This design was run with a modified .lib file in place of the original IHP SG13G2 PDK's. Gate delays, capacitances and power were changed (see the excerpt below), so these are not the results of the original IHP SG13G2. The PDK's .lef, .gds and wire RC files are unchanged.

`src/rtl/dump_sched.sv`:
```
// Dump scheduler: round-robin arbitration of tx/rx dump requests and sequencing of
// the dump-on handshake, with a dump-on timeout, a post-dump holdoff and sticky errors.
module dump_sched #(
  parameter int HOLDOFF = 8,
  parameter int TIMEOUT = 64
) (
  input  logic       clk_sys,
  input  logic       rst_n,
  input  logic       req_tx,
  input  logic       req_rx,
  input  logic       dump_on,
  input  logic       clr_err,
  output logic       state_start,
  output logic [1:0] gnt,
  output logic       done_tx,
  output logic       done_rx,
  output logic       busy,
  output logic       err_ovr,
  output logic       err_to
);

  typedef enum logic [2:0] {IDLE, START, WAIT_ON, WAIT_OFF, HOLD} state_t;

  localparam logic [7:0] TO_LIM   = 8'(TIMEOUT);
  localparam logic [7:0] HOLD_LIM = 8'(HOLDOFF);

  state_t     state, state_nx;
  logic [1:0] pend, pend_nx;
  logic [1:0] gnt_q, gnt_nx;
  logic [1:0] win, grant, req;
  logic       last_rx, last_rx_nx;
  logic [7:0] cnt, cnt_nx;
  logic       ovr_set, to_set;

  assign req = {req_rx, req_tx};

  // Round-robin pick: on a tie the requester not served last wins.
  always_comb begin
    win = pend;
    if (pend == 2'b11) win = last_rx ? 2'b01 : 2'b10;
  end

  always_comb begin
    state_nx    = state;
    gnt_nx      = gnt_q;
    cnt_nx      = cnt;
    last_rx_nx  = last_rx;
    grant       = 2'b00;
    state_start = 1'b0;
    done_tx     = 1'b0;
    done_rx     = 1'b0;
    to_set      = 1'b0;
    case (state)
      IDLE: begin
        if (win != 2'b00) begin
          grant      = win;
          gnt_nx     = win;
          last_rx_nx = win[1];
          state_nx   = START;
        end
      end
      START: begin
        state_start = 1'b1;
        cnt_nx      = 8'd1;
        state_nx    = WAIT_ON;
      end
      WAIT_ON: begin
        if (dump_on) begin
          state_nx = WAIT_OFF;
        end else if (cnt >= TO_LIM) begin
          to_set   = 1'b1;
          gnt_nx   = 2'b00;
          cnt_nx   = 8'd1;
          state_nx = HOLD;
        end else if (cnt != 8'hFF) begin
          cnt_nx = cnt + 8'd1;
        end
      end
      WAIT_OFF: begin
        if (!dump_on) begin
          done_tx  = gnt_q[0];
          done_rx  = gnt_q[1];
          gnt_nx   = 2'b00;
          cnt_nx   = 8'd1;
          state_nx = HOLD;
        end
      end
      HOLD: begin
        if (cnt >= HOLD_LIM) begin
          cnt_nx   = 8'd0;
          state_nx = IDLE;
        end else if (cnt != 8'hFF) begin
          cnt_nx = cnt + 8'd1;
        end
      end
      default: state_nx = IDLE;
    endcase
  end

  // A request hitting an already-set pend is dropped and flagged.
  assign pend_nx = (pend | req) & ~grant;
  assign ovr_set = |(req & pend);

  // While idle the grant follows the arbiter so the winner is visible a cycle early.
  assign gnt  = (state == IDLE) ? win : gnt_q;
  assign busy = (state != IDLE);

  always_ff @(posedge clk_sys or negedge rst_n) begin
    if (!rst_n) begin
      state   <= IDLE;
      pend    <= 2'b00;
      gnt_q   <= 2'b00;
      last_rx <= 1'b1;
      cnt     <= 8'd0;
      err_ovr <= 1'b0;
      err_to  <= 1'b0;
    end else begin
      state   <= state_nx;
      pend    <= pend_nx;
      gnt_q   <= gnt_nx;
      last_rx <= last_rx_nx;
      cnt     <= cnt_nx;
      err_ovr <= ovr_set | (err_ovr & ~clr_err);
      err_to  <= to_set | (err_to & ~clr_err);
    end
  end

endmodule
```
`config.mk`:
```
export PLATFORM = ihp-sg13g2
export DESIGN_NAME = dump_sched
export DESIGN_NICKNAME = d
export VERILOG_FILES = /design/src/rtl/dump_sched.sv
export SDC_FILE = /design/constraint.sdc
export NUM_CORES = 1
export LEC_CHECK = 0
export ABC_AREA = 1
export BUFFER_PORTS_ARGS = -buffer_cell sg13g2_buf_1
export CORE_ASPECT_RATIO = 0.75
export CORE_MARGIN = 24
export CORE_UTILIZATION = 30
export CTS_BUF_LIST = sg13g2_buf_4
export CTS_CLUSTER_DIAMETER = 80
export DETAILED_ROUTE_END_ITERATION = 8
export LIB_FILES = /design/modified/sg13g2_stdcell_typ_1p20V_25C.lib
export MAX_ROUTING_LAYER = Metal4
export PLACE_DENSITY_LB_ADDON = 0.3
export RECOVER_POWER = 100
export REMOVE_ABC_BUFFERS = 1
export SYNTH_ARGS = -nofsm -noshare
export SYNTH_HDL_FRONTEND = slang
export SYNTH_SLANG_ARGS = --single-unit
```
`constraint.sdc`:
```
create_clock -name clk_sys -period 1 [get_ports clk_sys]
set_input_delay 0.2 -clock clk_sys [delete_from_list [all_inputs] [get_ports clk_sys]]
set_output_delay 0.2 -clock clk_sys [all_outputs]
set_load 0.03 [all_outputs]
```
`ihp-sg13g2_excerpts/config.mk`:
```
# Some lines of ihp-sg13g2/config.mk
# A value set with ?= is a default, which the design's own settings replace.
export DONT_USE_CELLS += \
sg13g2_lgcp_1 \
sg13g2_sighold \
sg13g2_slgcp_1 \
sg13g2_dfrbp_2
export IO_PLACER_V ?= Metal2
export IO_PLACER_H ?= Metal3
export MIN_ROUTING_LAYER    ?= Metal2
export MAX_ROUTING_LAYER    ?= Metal5
```
`ihp-sg13g2_excerpts/tech.lef`:
```
# Some lines of ihp-sg13g2/lef/sg13g2_tech.lef
LAYER Metal1
  TYPE ROUTING ;
  DIRECTION HORIZONTAL ;
  PITCH 0.42 ;
  WIDTH 0.16 ;
END Metal1
LAYER Metal2
  TYPE ROUTING ;
  DIRECTION VERTICAL ;
  PITCH 0.48 ;
  WIDTH 0.20 ;
END Metal2
LAYER Metal3
  TYPE ROUTING ;
  DIRECTION HORIZONTAL ;
  PITCH 0.42 ;
  WIDTH 0.20 ;
END Metal3
LAYER Metal4
  TYPE ROUTING ;
  DIRECTION VERTICAL ;
  PITCH 0.48 ;
  WIDTH 0.20 ;
END Metal4
LAYER Metal5
  TYPE ROUTING ;
  DIRECTION HORIZONTAL ;
  PITCH 0.42 ;
  WIDTH 0.20 ;
END Metal5
# Some lines of ihp-sg13g2/lef/sg13g2_stdcell.lef
SITE CoreSite
  CLASS CORE ;
  SIZE 0.48 BY 3.78 ;
END CoreSite
```
`ihp-sg13g2_excerpts/setRC.tcl`:
```
# Some lines of ihp-sg13g2/setRC.tcl
# Resistance in kohm and capacitance in pF, per um of wire. Final timing uses extracted values instead.
set_layer_rc -layer Metal2 -resistance 2.53519E-03 -capacitance 1.69121E-04
set_layer_rc -layer Metal3 -resistance 1.54329E-03 -capacitance 1.82832E-04
set_layer_rc -layer Metal4 -resistance 6.31424E-04 -capacitance 1.66454E-04
set_layer_rc -layer Metal5 -resistance 6.84051E-04 -capacitance 8.57431E-05
set_wire_rc -signal -resistance 2.07259E-03 -capacitance 1.73072E-04
set_wire_rc -clock -resistance 2.48603E-03 -capacitance 1.44812E-04
```
`ihp-sg13g2_excerpts/modified/cells.lib`:
```
/* modified .lib (not the original values) */
/* An excerpt, not the whole library; the values are the modified ones that the flow read. It holds,
   for a selection of cell families, the type with the most instances after synthesis of run 1. It
   also covers part of the worst setup path after synthesis of run 1. Some of that path's arcs have
   their delay table, with only the index points near the path's slews and loads. Of an arc's
   conditions, only those that set its delay on the path are kept. Further tables are examples, with
   their first few index points only. Everything else is left out. */
/* /design/modified/sg13g2_stdcell_typ_1p20V_25C.lib (modified) */
library (sg13g2_stdcell_typ_1p20V_25C) {
  delay_model : table_lookup;
  capacitive_load_unit (1,pf);
  leakage_power_unit : "1pW";
  time_unit : "1ns";
  voltage_unit : "1V";
  nom_voltage : 1.2;
  power_lut_template (POWER_7x7ds1) {
    variable_1 : input_transition_time;
    variable_2 : total_output_net_capacitance;
  }
  lu_table_template (TIMING_DELAY_7x7ds1) {
    variable_1 : input_net_transition;
    variable_2 : total_output_net_capacitance;
  }
  power_lut_template (passive_POWER_7x1ds1) {
    variable_1 : input_transition_time;
  }
  cell (sg13g2_a21oi_1) {
    area : 9.072;
    cell_leakage_power : 70.9757;
    pin (Y) {
      direction : "output";
      function : "!((A1*A2)+B1)";
      max_capacitance : 0.3;
      timing () {
        related_pin : "A1";
        timing_sense : negative_unate;
        timing_type : combinational;
        cell_rise (TIMING_DELAY_7x7ds1) {
          index_1 ("0.0186, 0.0966");
          index_2 ("0.001, 0.0234, 0.039");
          values ( \
            "0.068958, 0.262693, 0.395042", \
            "0.106792, 0.310408, 0.44338" \
          );
        }
      }
    }
    pin (A1) {
      direction : "input";
      capacitance : 0.00286322;
      rise_capacitance : 0.00283662;
      fall_capacitance : 0.00288982;
    }
    pin (A2) {
      direction : "input";
      capacitance : 0.00289702;
      rise_capacitance : 0.00294103;
      fall_capacitance : 0.002853;
    }
    pin (B1) {
      direction : "input";
      capacitance : 0.00273438;
      rise_capacitance : 0.00280136;
      fall_capacitance : 0.0026674;
    }
  }
  cell (sg13g2_buf_8) {
    area : 23.5872;
    cell_leakage_power : 803.52;
    pin (X) {
      direction : "output";
      function : "A";
      max_capacitance : 2.4;
      timing () {
        related_pin : "A";
        timing_sense : positive_unate;
        timing_type : combinational;
        cell_rise (TIMING_DELAY_7x7ds1) {
          index_1 ("0.0186, 0.0966");
          index_2 ("0.001, 0.1872");
          values ( \
            "0.0916275, 0.211086", \
            "0.153633, 0.27502" \
          );
        }
      }
    }
    pin (A) {
      direction : "input";
      capacitance : 0.00659565;
      rise_capacitance : 0.00670581;
      fall_capacitance : 0.00648549;
    }
  }
  cell (sg13g2_dfrbpq_1) {
    area : 48.9888;
    cell_leakage_power : 418.623;
    pin (Q) {
      direction : "output";
      function : "IQ";
      max_capacitance : 0.3;
      timing () {
        related_pin : "CLK";
        timing_sense : non_unate;
        timing_type : rising_edge;
        cell_fall (TIMING_DELAY_7x7ds1) {
          index_1 ("0.0186, 0.0966");
          index_2 ("0.001, 0.0234");
          values ( \
            "0.154285, 0.209118", \
            "0.191894, 0.246853" \
          );
        }
      }
    }
    pin (CLK) {
      direction : "input";
      capacitance : 0.00196647;
      rise_capacitance : 0.00210824;
      fall_capacitance : 0.00180108;
      internal_power () {
        rise_power (passive_POWER_7x1ds1) {
          index_1 ("0.0186, 0.0966");
          values ( \
            "0.0117096, 0.0113001" \
          );
        }
      }
    }
    pin (D) {
      direction : "input";
      capacitance : 0.00100793;
      rise_capacitance : 0.00100077;
      fall_capacitance : 0.0010151;
    }
    pin (RESET_B) {
      direction : "input";
      capacitance : 0.00361153;
      rise_capacitance : 0.00361858;
      fall_capacitance : 0.00360565;
    }
    ff (IQ,IQN) {
      clear : "RESET_B'";
      clocked_on : "CLK";
      next_state : "D";
    }
  }
  cell (sg13g2_inv_1) {
    area : 5.4432;
    cell_leakage_power : 48.5125;
    pin (Y) {
      direction : "output";
      function : "!(A)";
      max_capacitance : 0.3;
      internal_power () {
        related_pin : "A";
        rise_power (POWER_7x7ds1) {
          index_1 ("0.0186, 0.0966, 0.174");
          index_2 ("0.001, 0.0234");
          values ( \
            "0.00159429, 0.00205016", \
            "0.00159382, 0.00179639", \
            "0.00178647, 0.00173791" \
          );
        }
      }
    }
    pin (A) {
      direction : "input";
      capacitance : 0.00197854;
      rise_capacitance : 0.00201425;
      fall_capacitance : 0.00194284;
    }
  }
  cell (sg13g2_inv_4) {
    area : 10.8864;
    pin (Y) {
      direction : "output";
      function : "!(A)";
      max_capacitance : 1.2;
      timing () {
        related_pin : "A";
        timing_sense : negative_unate;
        timing_type : combinational;
        cell_rise (TIMING_DELAY_7x7ds1) {
          index_1 ("0.0186, 0.0966, 0.174");
          index_2 ("0.001, 0.0936, 0.156");
          values ( \
            "0.0207204, 0.104668, 0.158492", \
            "0.0385218, 0.157262, 0.213168", \
            "0.0470839, 0.198822, 0.261448" \
          );
        }
      }
    }
    pin (A) {
      direction : "input";
      capacitance : 0.00774256;
      rise_capacitance : 0.00788139;
      fall_capacitance : 0.00760366;
    }
  }
  cell (sg13g2_nand2_1) {
    area : 7.2576;
    cell_leakage_power : 91.8075;
    pin (Y) {
      direction : "output";
      function : "!(A*B)";
      max_capacitance : 0.3;
      internal_power () {
        related_pin : "B";
        rise_power (POWER_7x7ds1) {
          index_1 ("0.0186, 0.0966");
          index_2 ("0.001, 0.0234, 0.039");
          values ( \
            "0.00195651, 0.00210449, 0.00207974", \
            "0.0018035, 0.00196796, 0.00197317" \
          );
        }
      }
    }
    pin (A) {
      direction : "input";
      capacitance : 0.00265506;
      rise_capacitance : 0.00269343;
      fall_capacitance : 0.00261668;
    }
    pin (B) {
      direction : "input";
      capacitance : 0.00273987;
      rise_capacitance : 0.00284835;
      fall_capacitance : 0.00263138;
    }
  }
  cell (sg13g2_nand2_2) {
    area : 10.8864;
    pin (Y) {
      direction : "output";
      function : "!(A*B)";
      max_capacitance : 0.6;
      timing () {
        related_pin : "A";
        timing_sense : negative_unate;
        timing_type : combinational;
        cell_fall (TIMING_DELAY_7x7ds1) {
          index_1 ("0.0186, 0.0966, 0.174");
          index_2 ("0.001, 0.0468, 0.078");
          values ( \
            "0.0288694, 0.133626, 0.202784", \
            "0.0506108, 0.17668, 0.246679", \
            "0.0628778, 0.214077, 0.288369" \
          );
        }
      }
    }
    pin (A) {
      direction : "input";
      capacitance : 0.00514429;
      rise_capacitance : 0.00522948;
      fall_capacitance : 0.00505911;
    }
    pin (B) {
      direction : "input";
      capacitance : 0.00525608;
      rise_capacitance : 0.00547613;
      fall_capacitance : 0.00503603;
    }
  }
  cell (sg13g2_nor2_1) {
    area : 7.2576;
    cell_leakage_power : 97.8497;
    pin (Y) {
      direction : "output";
      function : "!(A+B)";
      max_capacitance : 0.3;
    }
    pin (A) {
      direction : "input";
      capacitance : 0.00258458;
      rise_capacitance : 0.00256035;
      fall_capacitance : 0.0026088;
    }
    pin (B) {
      direction : "input";
      capacitance : 0.0024812;
      rise_capacitance : 0.00254385;
      fall_capacitance : 0.00241854;
    }
  }
  cell (sg13g2_nor2_2) {
    area : 10.8864;
    pin (Y) {
      direction : "output";
      function : "!(A+B)";
      max_capacitance : 0.3;
      timing () {
        related_pin : "A";
        timing_sense : negative_unate;
        timing_type : combinational;
        cell_rise (TIMING_DELAY_7x7ds1) {
          index_1 ("0.0186, 0.0966");
          index_2 ("0.001, 0.0234");
          values ( \
            "0.0642132, 0.173111", \
            "0.102247, 0.223144" \
          );
        }
      }
    }
    pin (A) {
      direction : "input";
      capacitance : 0.00493282;
      rise_capacitance : 0.00489396;
      fall_capacitance : 0.00497168;
    }
    pin (B) {
      direction : "input";
      capacitance : 0.00476367;
      rise_capacitance : 0.00488845;
      fall_capacitance : 0.00463888;
    }
  }
  cell (sg13g2_o21ai_1) {
    area : 9.072;
    cell_leakage_power : 113.976;
    pin (Y) {
      direction : "output";
      function : "!((A1+A2)*B1)";
      max_capacitance : 0.3;
      timing () {
        related_pin : "B1";
        timing_sense : negative_unate;
        timing_type : combinational;
        when : "(!A1 * A2)";
        cell_rise (TIMING_DELAY_7x7ds1) {
          index_1 ("0.0186, 0.0966");
          index_2 ("0.0234, 0.039, 0.0648");
          values ( \
            "0.199417, 0.29981, 0.465613", \
            "0.282732, 0.385308, 0.551484" \
          );
        }
      }
    }
    pin (A1) {
      direction : "input";
      capacitance : 0.0028321;
      rise_capacitance : 0.00290991;
      fall_capacitance : 0.00275429;
    }
    pin (A2) {
      direction : "input";
      capacitance : 0.0028061;
      rise_capacitance : 0.00296313;
      fall_capacitance : 0.00264907;
    }
    pin (B1) {
      direction : "input";
      capacitance : 0.00269609;
      rise_capacitance : 0.00277168;
      fall_capacitance : 0.0026205;
    }
  }
  cell (sg13g2_xnor2_1) {
    area : 14.5152;
    cell_leakage_power : 161.657;
    pin (Y) {
      direction : "output";
      function : "!(A^B)";
      max_capacitance : 0.3;
      timing () {
        related_pin : "A";
        timing_sense : non_unate;
        timing_type : combinational;
        cell_rise (TIMING_DELAY_7x7ds1) {
          index_1 ("0.0186, 0.0966");
          index_2 ("0.001, 0.0234");
          values ( \
            "0.0881217, 0.301992", \
            "0.132739, 0.354104" \
          );
        }
      }
    }
    pin (A) {
      direction : "input";
      capacitance : 0.004385;
      rise_capacitance : 0.00441088;
      fall_capacitance : 0.00435911;
    }
    pin (B) {
      direction : "input";
      capacitance : 0.00396888;
      rise_capacitance : 0.0039855;
      fall_capacitance : 0.00395227;
    }
  }
}
```
# results with the modified .lib
# Word level (Yosys, flattened, before mapping)
# Cells that the tools add are included.
[totals]
ff_bits = 18
in_bits = 6
out_inout_bits = 8
word_cells = 71
[classes]
n_addsub = 1
magnitude_cmp = 2
eq_ne = 12
muxes = 30
bitwise_logic = 9
n_reduce_logical = 10
[op_table]
columns = ["cell", "n"]
rows = [
  ["$mux 8", 5],
  ["$pmux 8 s4", 1],
  ["$mux 2", 9],
  ["$mux 3", 5],
  ["$pmux 3 s5", 1],
  ["$ne 2x2->1 const B", 5],
  ["$add 8x1->8 const B", 1],
  ["$ge 8x4->1 const B", 1],
  ["$ge 8x7->1 const B", 1],
  ["$mux 1", 8],
  ["$ne 8x8->1 const B", 1],
  ["$eq 3x2->1 const B", 2],
  ["$pmux 2 s3", 1],
  ["$reduce_bool 3->1", 2],
  ["$reduce_and 5->1", 1],
  ["$and 2x2->2", 2],
  ["$reduce_and 4->1", 1],
  ["$reduce_bool 4->1", 1],
  ["$eq 3x1->1 const B", 1],
  ["$eq 3x3->1 const B", 1],
  ["$logic_not 3->1", 1],
  ["$ne 3x3->1 const B", 1],
  ["$reduce_and 3->1", 1],
  ["$and 1x1->1", 2],
  ["other kinds (8)", 9],
]

# Longest topological paths before layout
# Gate-level depths: netlist of run 1.
[depth]
word_depth = 7
ltp_mapped = 11

# Least setup slack after synthesis of run 1
# OpenSTA, ideal clock, no wires.
[synth_path]
path_kind = "flip-flop to output port"
from = "register state[0]"
to = "output port gnt[0]"
arrival_time_ns = 1.020
setup_slack_ns = -0.220
path_stages_with_launch = 8
path_cell_list = "dfrbpq_1 > nor2_2 > nand2_2 > inv_4 > nand2b_2 > inv_2 > nand2_2 > o21ai_1"
[synth_between]
elab_chain_len = 2
[synth_lines]
columns = ["item", "line_no", "source"]
rows = [
  ["start, declared", "27", "state_t state, state_nx;"],
  ["start signal, assigned", "118", "state <= state_nx;"],
  ["$logic_not 3->1", "105", "assign gnt = (state == IDLE) ? win : gnt_q;"],
  ["$mux 2", "105", ""],
  ["end, declared", "14", "output logic [1:0] gnt,"],
]
# Every way passes these cells.

# Final worst setup path of run 1
[layout_path]
from = "register state[1]"
to = "output port gnt[0]"
# Same word-level chain as after synthesis.

# Cells and area after synthesis of run 1, for the excerpt's cell types
[synth_cells_by_type]
columns = ["cell_type", "n", "total_area_um2"]
rows = [
  ["nand2_1", 47, 341.1],
  ["inv_1", 21, 114.3],
  ["dfrbpq_1", 17, 832.8],
  ["nand2_2", 6, 65.3],
  ["o21ai_1", 6, 54.4],
  ["nor2_1", 4, 29.0],
  ["inv_4", 3, 32.7],
  ["buf_8", 1, 23.6],
  ["xnor2_1", 1, 14.5],
  ["nor2_2", 1, 10.9],
  ["a21oi_1", 1, 9.1],
  ["types not in the excerpt (9)", 33, 337.5],
  ["total", 141, 1865.2],
]

# Cell delays on the worst setup path before layout of run 1
# OpenSTA, ideal clock, no wires.
[synth_launch]
path_kind = "flip-flop to output port"
launch_clock_arrival_ns = 0.0000
[synth_path_arcs]
columns = ["cell_type", "pins", "edges", "in_slew_ns", "load_cap_pF", "arc_delay_ns"]
rows = [
  ["dfrbpq_1", "CLK -> Q", "rise -> fall", 0.0000, 0.0194, 0.1903],
  ["nor2_2", "A -> Y", "fall -> rise", 0.0672, 0.0133, 0.1517],
  ["nand2_2", "A -> Y", "rise -> fall", 0.1237, 0.0428, 0.1781],
  ["inv_4", "A -> Y", "fall -> rise", 0.1528, 0.0140, 0.0648],
  ["nand2b_2", "B -> Y", "rise -> fall", 0.0539, 0.0038, 0.0457],
  ["inv_2", "A -> Y", "fall -> rise", 0.0326, 0.0082, 0.0396],
  ["nand2_2", "A -> Y", "rise -> fall", 0.0331, 0.0105, 0.0554],
  ["o21ai_1", "B1 -> Y", "fall -> rise", 0.0675, 0.0300, 0.2948],
]
[synth_capture]
arrival_time_ns = 1.0203
t_required_ns = 0.8000
setup_slack_ns = -0.2203

# results with the modified .lib
==> metrics, run 1 <==
status=finished with violations; failing checks=negative setup slack; ranking of synthesized cells by area=dfrbpq_1 (45%), nand2_1 (18%), inv_1 (6.1%); post-synthesis sequential area ratio=~45%; Post-Syn Instances=141; Final Hold Viols=0; fillers=351; CTS Sinks=17; Root Driver=buf_4; RSZ-0062 raised after global routing=yes; crit path to=gnt[0]; crit path DAT=1.28 ns; Die Y=116 um; logic gate share of total power=between 50% and 60%; Syn Std Cell Area=1870 um2; Tapcells=0; GRT Total Usage=under 10%; critical path type=reg -> out; Fmax=0.675 GHz; H-tree depth=2; DRC=0; Top FF cell, synth=dfrbpq_1; 1st-pass router iterations=4; Net Sw Frac=30.0%; final setup margin=-0.482 ns; GP Congestion=~0.58; Reg2Reg Depth=8; core box area=5830 um2; I/O Buffers=13; vias per cell=~5.2; P_int=2.48 mW; Reg area=840 um2; initial DRC count=73; Ys Warns=1; Final min period=1.48 ns; initial core utilization=32.0%; XOR/XNOR Fraction of Synth Area=1.56%; r2r setup slk=-0.22 ns; Inserted Clock Buffers=5; initial antenna violation count=0; Worst-Margin Slew=0.354 ns; vias in the first global route=1,076; layout cell share with drive strength beyond 1=27.3%; routed len/inst=18.2 um; synth unique cells=20; multi-input logic area=856 um2; compound-gate portion of the synthesized area=approximately 3.4%; Worst EP required=0.80 ns; crit path launch type=register; Hold Crit Class=in -> reg; Reg power frac=about two fifths; Psw=1.06 mW; nets@finish=214; Setup crit end kind=output pin; Clock Tree Buf Depth=2; count leader, synth=nand2_1; CTS tree=built; setup TNS=-4.46 ns; max-slew violation count=0; Post-Route WL=~3800 um; Post-synth top cells=nand2_1 (47), inv_1 (21), dfrbpq_1 (17); ant diodes=0; row cnt=17; final worst path period share=148%; Setup Skew=0.0152 ns; Area Overhead vs Synth=37.8%; worst skew pair latency=0.32 ns; first-pass GRT wire length=6180 um; post-detail-place hpwl=around 2800 um; crit-path max FO=3; largest net degree at the start of global routing=9; Max Cap Viol=0; Mean Syn Cell Area=~13 um2; die area=between 15,000 and 20,000 um2; worst hold margin=between 0.1 and 0.15 ns; Min-Delay Startpoint=req_rx; Worst slew margin=a little under nine tenths; post-synthesis simple-gate area fraction=~39%; leakage dissipation=241 nW; CP Launch Point=state[1]$_DFFE_PN0P_; Seq cells post-synth=17; max-fanout violation count=0; mux share of post-synthesis cell area=0%; largest family of logic cells by synthesized area=simple AND/OR/NAND/NOR gates; reg-to-reg startpoint=state[1]$_DFFE_PN0P_; Worst VDD drop=0.0114 V; gr ovfl total=0; total vias in the final route=1,082; power density over the cells=approximately 1400 nW/um2; FF-to-FF End=cnt[2]$_DFFE_PN0P_; clock-pin slew on the worst setup and hold paths=around 0.07 ns; Yosys top cell area share=44.6%; post-place setup slack=-0.214 ns; clock power share=10.5%; I/O pin total=14; Final setup viols=22; DRT antenna net count=0; die width=between 100 and 150 um; area leader, netlist=dfrbpq_1
[layout by cell type (no fill, tap or decap)]
master / n
a21oi_2: 1
buf_1: 41
buf_2: 12
buf_4: 6
buf_8: 7
dfrbpq_1: 13
dfrbpq_2: 4
inv_1: 19
inv_2: 7
inv_4: 4
inv_8: 1
nand2_1: 41
nand2_2: 12
nand2b_1: 4
nand2b_2: 1
nand3_1: 11
nand3b_1: 3
nand4_1: 7
nor2_1: 4
nor2_2: 1
nor3_1: 1
nor3_2: 1
o21ai_1: 6
xnor2_1: 1
xor2_1: 1
[cells by family after synthesis]
kind of cell,after synthesis
DFF,17
and+or+nand+nor,86
xor gates and xnor gates,2
buffers and inverters,29
AOI/OAI and AO/OA,7
[repair_timing]
action                                  in CTS  in global routing
pin swaps                                   15                  7
hold buffers                                 0                  0
resized for setup                           32                 15
endpoints found under the setup margin      22                 23
setup buffers                               30                  8
gates cloned                                 0                  0
[per-layer routing]
layer	track usage [%]	wire length, um
Metal2	8.81	2140
Metal3	4.98	1560
Metal4	0	102
Metal5	-	0
[registers in the layout, summed over array words and instances (netlist names)]
signal and cells:
last_rx 1, pend 2, cnt 7, state 3
err_to 1, err_ovr 1, gnt_q 2
[worst min path at each step]
| stage | to | slack (ns) | cells past startpoint |
|---|---|---|---|
| 6_report | err_ovr$_DFF_PN0_ | 0.14 | 3 |
| 5_1_grt | err_ovr$_DFF_PN0_ | 0.17 | 3 |
| 4_1_cts | err_ovr$_DFF_PN0_ | 0.13 | 3 |
| 3_5_place_dp | gnt_q[0]$_DFFE_PN0P_ | 0.28 | 2 |
| 3_3_place_gp | gnt_q[0]$_DFFE_PN0P_ | 0.27 | 2 |
| 2_1_floorplan | gnt_q[0]$_DFFE_PN0P_ | 0.26 | 2 |
[worst max-delay path, cell delays in order, from the launching register on]
cell	delay (ns)
dfrbpq_2	0.21
nor2_2	0.11
nand2_2	0.10
inv_4	0.06
nand2b_2	0.06
inv_4	0.04
nand2_2	0.04
o21ai_1	0.09
buf_2	0.26
[power groups by stage]
stage	clock (mW)	combinational, mW	sequential, mW
6_report	0.373	1.81	1.36
5_1_grt	0.426	1.97	1.38
4_1_cts	0.389	1.64	1.36
3_5_place_dp	0	1.23	1.37
3_3_place_gp	0	1.21	1.35
2_1_floorplan	0	0.767	1.36
[stage by stage]
| step | cell area, um2 | total power, mW | instances | utilization (%) |
|---|---|---|---|---|
| finish | 2570 | 3.54 | 209 | 44.1 |
| global route | 2570 | 3.78 | 209 | 44.1 |
| CTS | 2500 | 3.39 | 207 | 42.9 |
| detailed placement | 2170 | 2.59 | 185 | 37.3 |
| global placement | 2170 | 2.56 | 185 | 37.3 |
| floorplan | 1840 | 2.12 | 140 | - |
[final cells by class]
cell class	instances	area share, %
Clock buffer	5	2.82
Clock inverter	3	0.635
Inverter	28	7.76
Multi-Input combinational cell	95	33.3
Sequential cell	17	32.7
Timing Repair Buffer	61	22.8
No activity file was read; power rests on OpenSTA's default activity.
==> run 2, diff against run 1 <==
--- a/config.mk
+++ b/config.mk
@@ -14,7 +14,6 @@
 export CTS_CLUSTER_DIAMETER = 80
 export DETAILED_ROUTE_END_ITERATION = 8
 export LIB_FILES = /design/modified/sg13g2_stdcell_typ_1p20V_25C.lib
-export MAX_ROUTING_LAYER = Metal4
 export PLACE_DENSITY_LB_ADDON = 0.3
 export RECOVER_POWER = 100
 export REMOVE_ABC_BUFFERS = 1
# results with the modified .lib
==> run 2 against run 1 <==
The run still ends with negative setup slack unresolved. Sequential cell count did not move. Hold slack barely moved. Fmax rose by 0.65%. Clock-buffer cell count did not move. Total power fell by 1.7%. Die area did not move. Critical path depth did not move. Sequential power barely moved. Cell area fell by 0.92%. Via count rose by 0.37%. Final cell count fell by 0.48%. Largest cell class unchanged.
==> metrics, run 2 (synthesized netlist as in run 1, its figures left out) <==
status=finished with violations; failing checks=negative setup slack; Critical Path Slowest Stage Cell=buf_2; critical path type=reg -> out; Final Cell Area=2550 um2; Post-Route WL=3800 um; RSZ-0062 raised after global routing=yes; Clock Tree Buf Depth=2; Final Hold Viols=0; clock power share=between 10% and 20%; Tot Pwr=3.48 mW; Worst EP required=about 0.80 ns; Net Sw Frac=a little under a third; logic gate share of total power=50.2%; Tapcells=0; Fmax=0.679 GHz; Die Y=roughly 120 um; routed len/inst=18.3 um; die area=16,200 um2; Hold Path End=err_ovr$_DFF_PN0_; post-detail-place hpwl=2770 um; Max Cap Viol=0; Worst VDD drop=approximately 0.012 V; Psw=1.05 mW; die width=139 um; Setup crit end kind=output pin; final worst path period share=147%; Largest regs=cnt: 7 flops, state: 3 flops; Worst-Margin Slew=0.351 ns; core box area=slightly below 6000 um2; CTS tree=built; crit-path max cell delay=0.26 ns; initial antenna violation count=0; worst hold margin=0.137 ns; crit path launch type=register; largest net degree at the start of global routing=9; Post-Layout Cell Count=208; Reg power frac=39.1%; Hold Crit Class=in -> reg; Min-Delay Startpoint=req_rx; Root Driver=buf_4; crit-path max FO=3; power density over the cells=1370 nW/um2; total vias in the final route=1,086; layout cell share with drive strength beyond 1=26.9%; vias per cell=between 5 and 6; first-pass GRT wire length=6180 um; clock-pin slew on the worst setup and hold paths=0.07 ns; post-place setup slack=-0.214 ns; Final setup viols=22; GP Congestion=around 0.47; I/O Buffers=13; placed insts=185; setup TNS=-4.02 ns; FF-to-FF End=cnt[6]$_DFFE_PN0P_; r2r setup slk=-0.18 ns; P_int=2.43 mW; ant diodes=0; worst hold stages=3; final setup margin=-0.472 ns; Final min period=around 1.5 ns; 1st-pass router iterations=4; nets@finish=213; crit path DAT=1.27 ns; vias in the first global route=around 1,100; most frequent cells in the layout=nand2_1 (41), buf_1 (41), inv_1 (19), dfrbpq_1 (13); Largest register FFs=7; Reg2Reg Depth=8; fillers=360; post-layout util=43.7%; Worst slew margin=between 80% and 90%; H-tree depth=2; max-fanout violation count=0; max-slew violation count=0; Inserted Clock Buffers=5; initial DRC count=58; hold_buf cts=0; CTS Sinks=17; GRT Total Usage=3.34%; leakage dissipation=~240 nW; worst-path cell chain=nor2_2, nand2_2, inv_4, nand2b_2, inv_4, nand2_2, o21ai_1, buf_2; row cnt=17; DRT antenna net count=0; Area Overhead vs Synth=36.6%; gr ovfl total=0; largest register by flop count=cnt; initial core utilization=32.0%; Setup Skew=0.0143 ns; DP Area=2170 um2; worst skew pair latency=~0.32 ns; I/O pin total=14; reg-to-reg startpoint=state[1]$_DFFE_PN0P_; DRC=0
run 2: area by class of cell:
| cell class | instances | area [um2] | area share, % |
|---|---|---|---|
| flip-flops and latches | 17 | 840 | 33.0 |
| inverters | 28 | 200 | 7.83 |
| repair buffers | 60 | 562 | 22.1 |
| multi-input cells | 95 | 856 | 33.6 |
| clock inverters | 3 | 16.3 | 0.641 |
| clock buffers | 5 | 72.6 | 2.85 |
run 2: how the worst max path moves through the flow:
stage	start	depth (start not counted)	endpoint
floorplan	state[0]$_DFFE_PN0P_	7	gnt[0]
global placement	state[0]$_DFFE_PN0P_	8	gnt[0]
detailed placement	state[0]$_DFFE_PN0P_	8	gnt[0]
CTS	state[1]$_DFFE_PN0P_	8	gnt[0]
global route	pend[0]$_DFF_PN0_	6	gnt[1]
finish	state[1]$_DFFE_PN0P_	8	gnt[0]
run 2: worst max-delay path, delay by kind of cell, from the launching register on:
kind | cells | cell delay (ns)
AO/OA/AOI/OAI | 1 | 0.09
buffers and inverters | 3 | 0.34
flip-flops | 1 | 0.21
AND/OR/NAND/NOR | 4 | 0.29
run 2: timing repair:
action                                  4_1_cts  5_1_grt
gates cloned                                  0        0
endpoints found under the setup margin       22       23
setup buffers                                30        7
pin swaps                                    15        7
resized for setup                            32       13
run 2: power groups by stage:
stage | registers, mW | clock network [mW] | logic (mW)
after floorplan | 1.36 | 0 | 0.767
after global placement | 1.35 | 0 | 1.21
after detailed placement | 1.37 | 0 | 1.23
after CTS | 1.36 | 0.389 | 1.64
after global routing | 1.38 | 0.426 | 1.92
final | 1.36 | 0.373 | 1.75
run 2: metal layers:
metal	wire, um	share of wire [%]	track usage, %
Metal5	0	0	0
Metal4	89	2.3	0
Metal3	1600	42	4.98
Metal2	2110	56	8.81
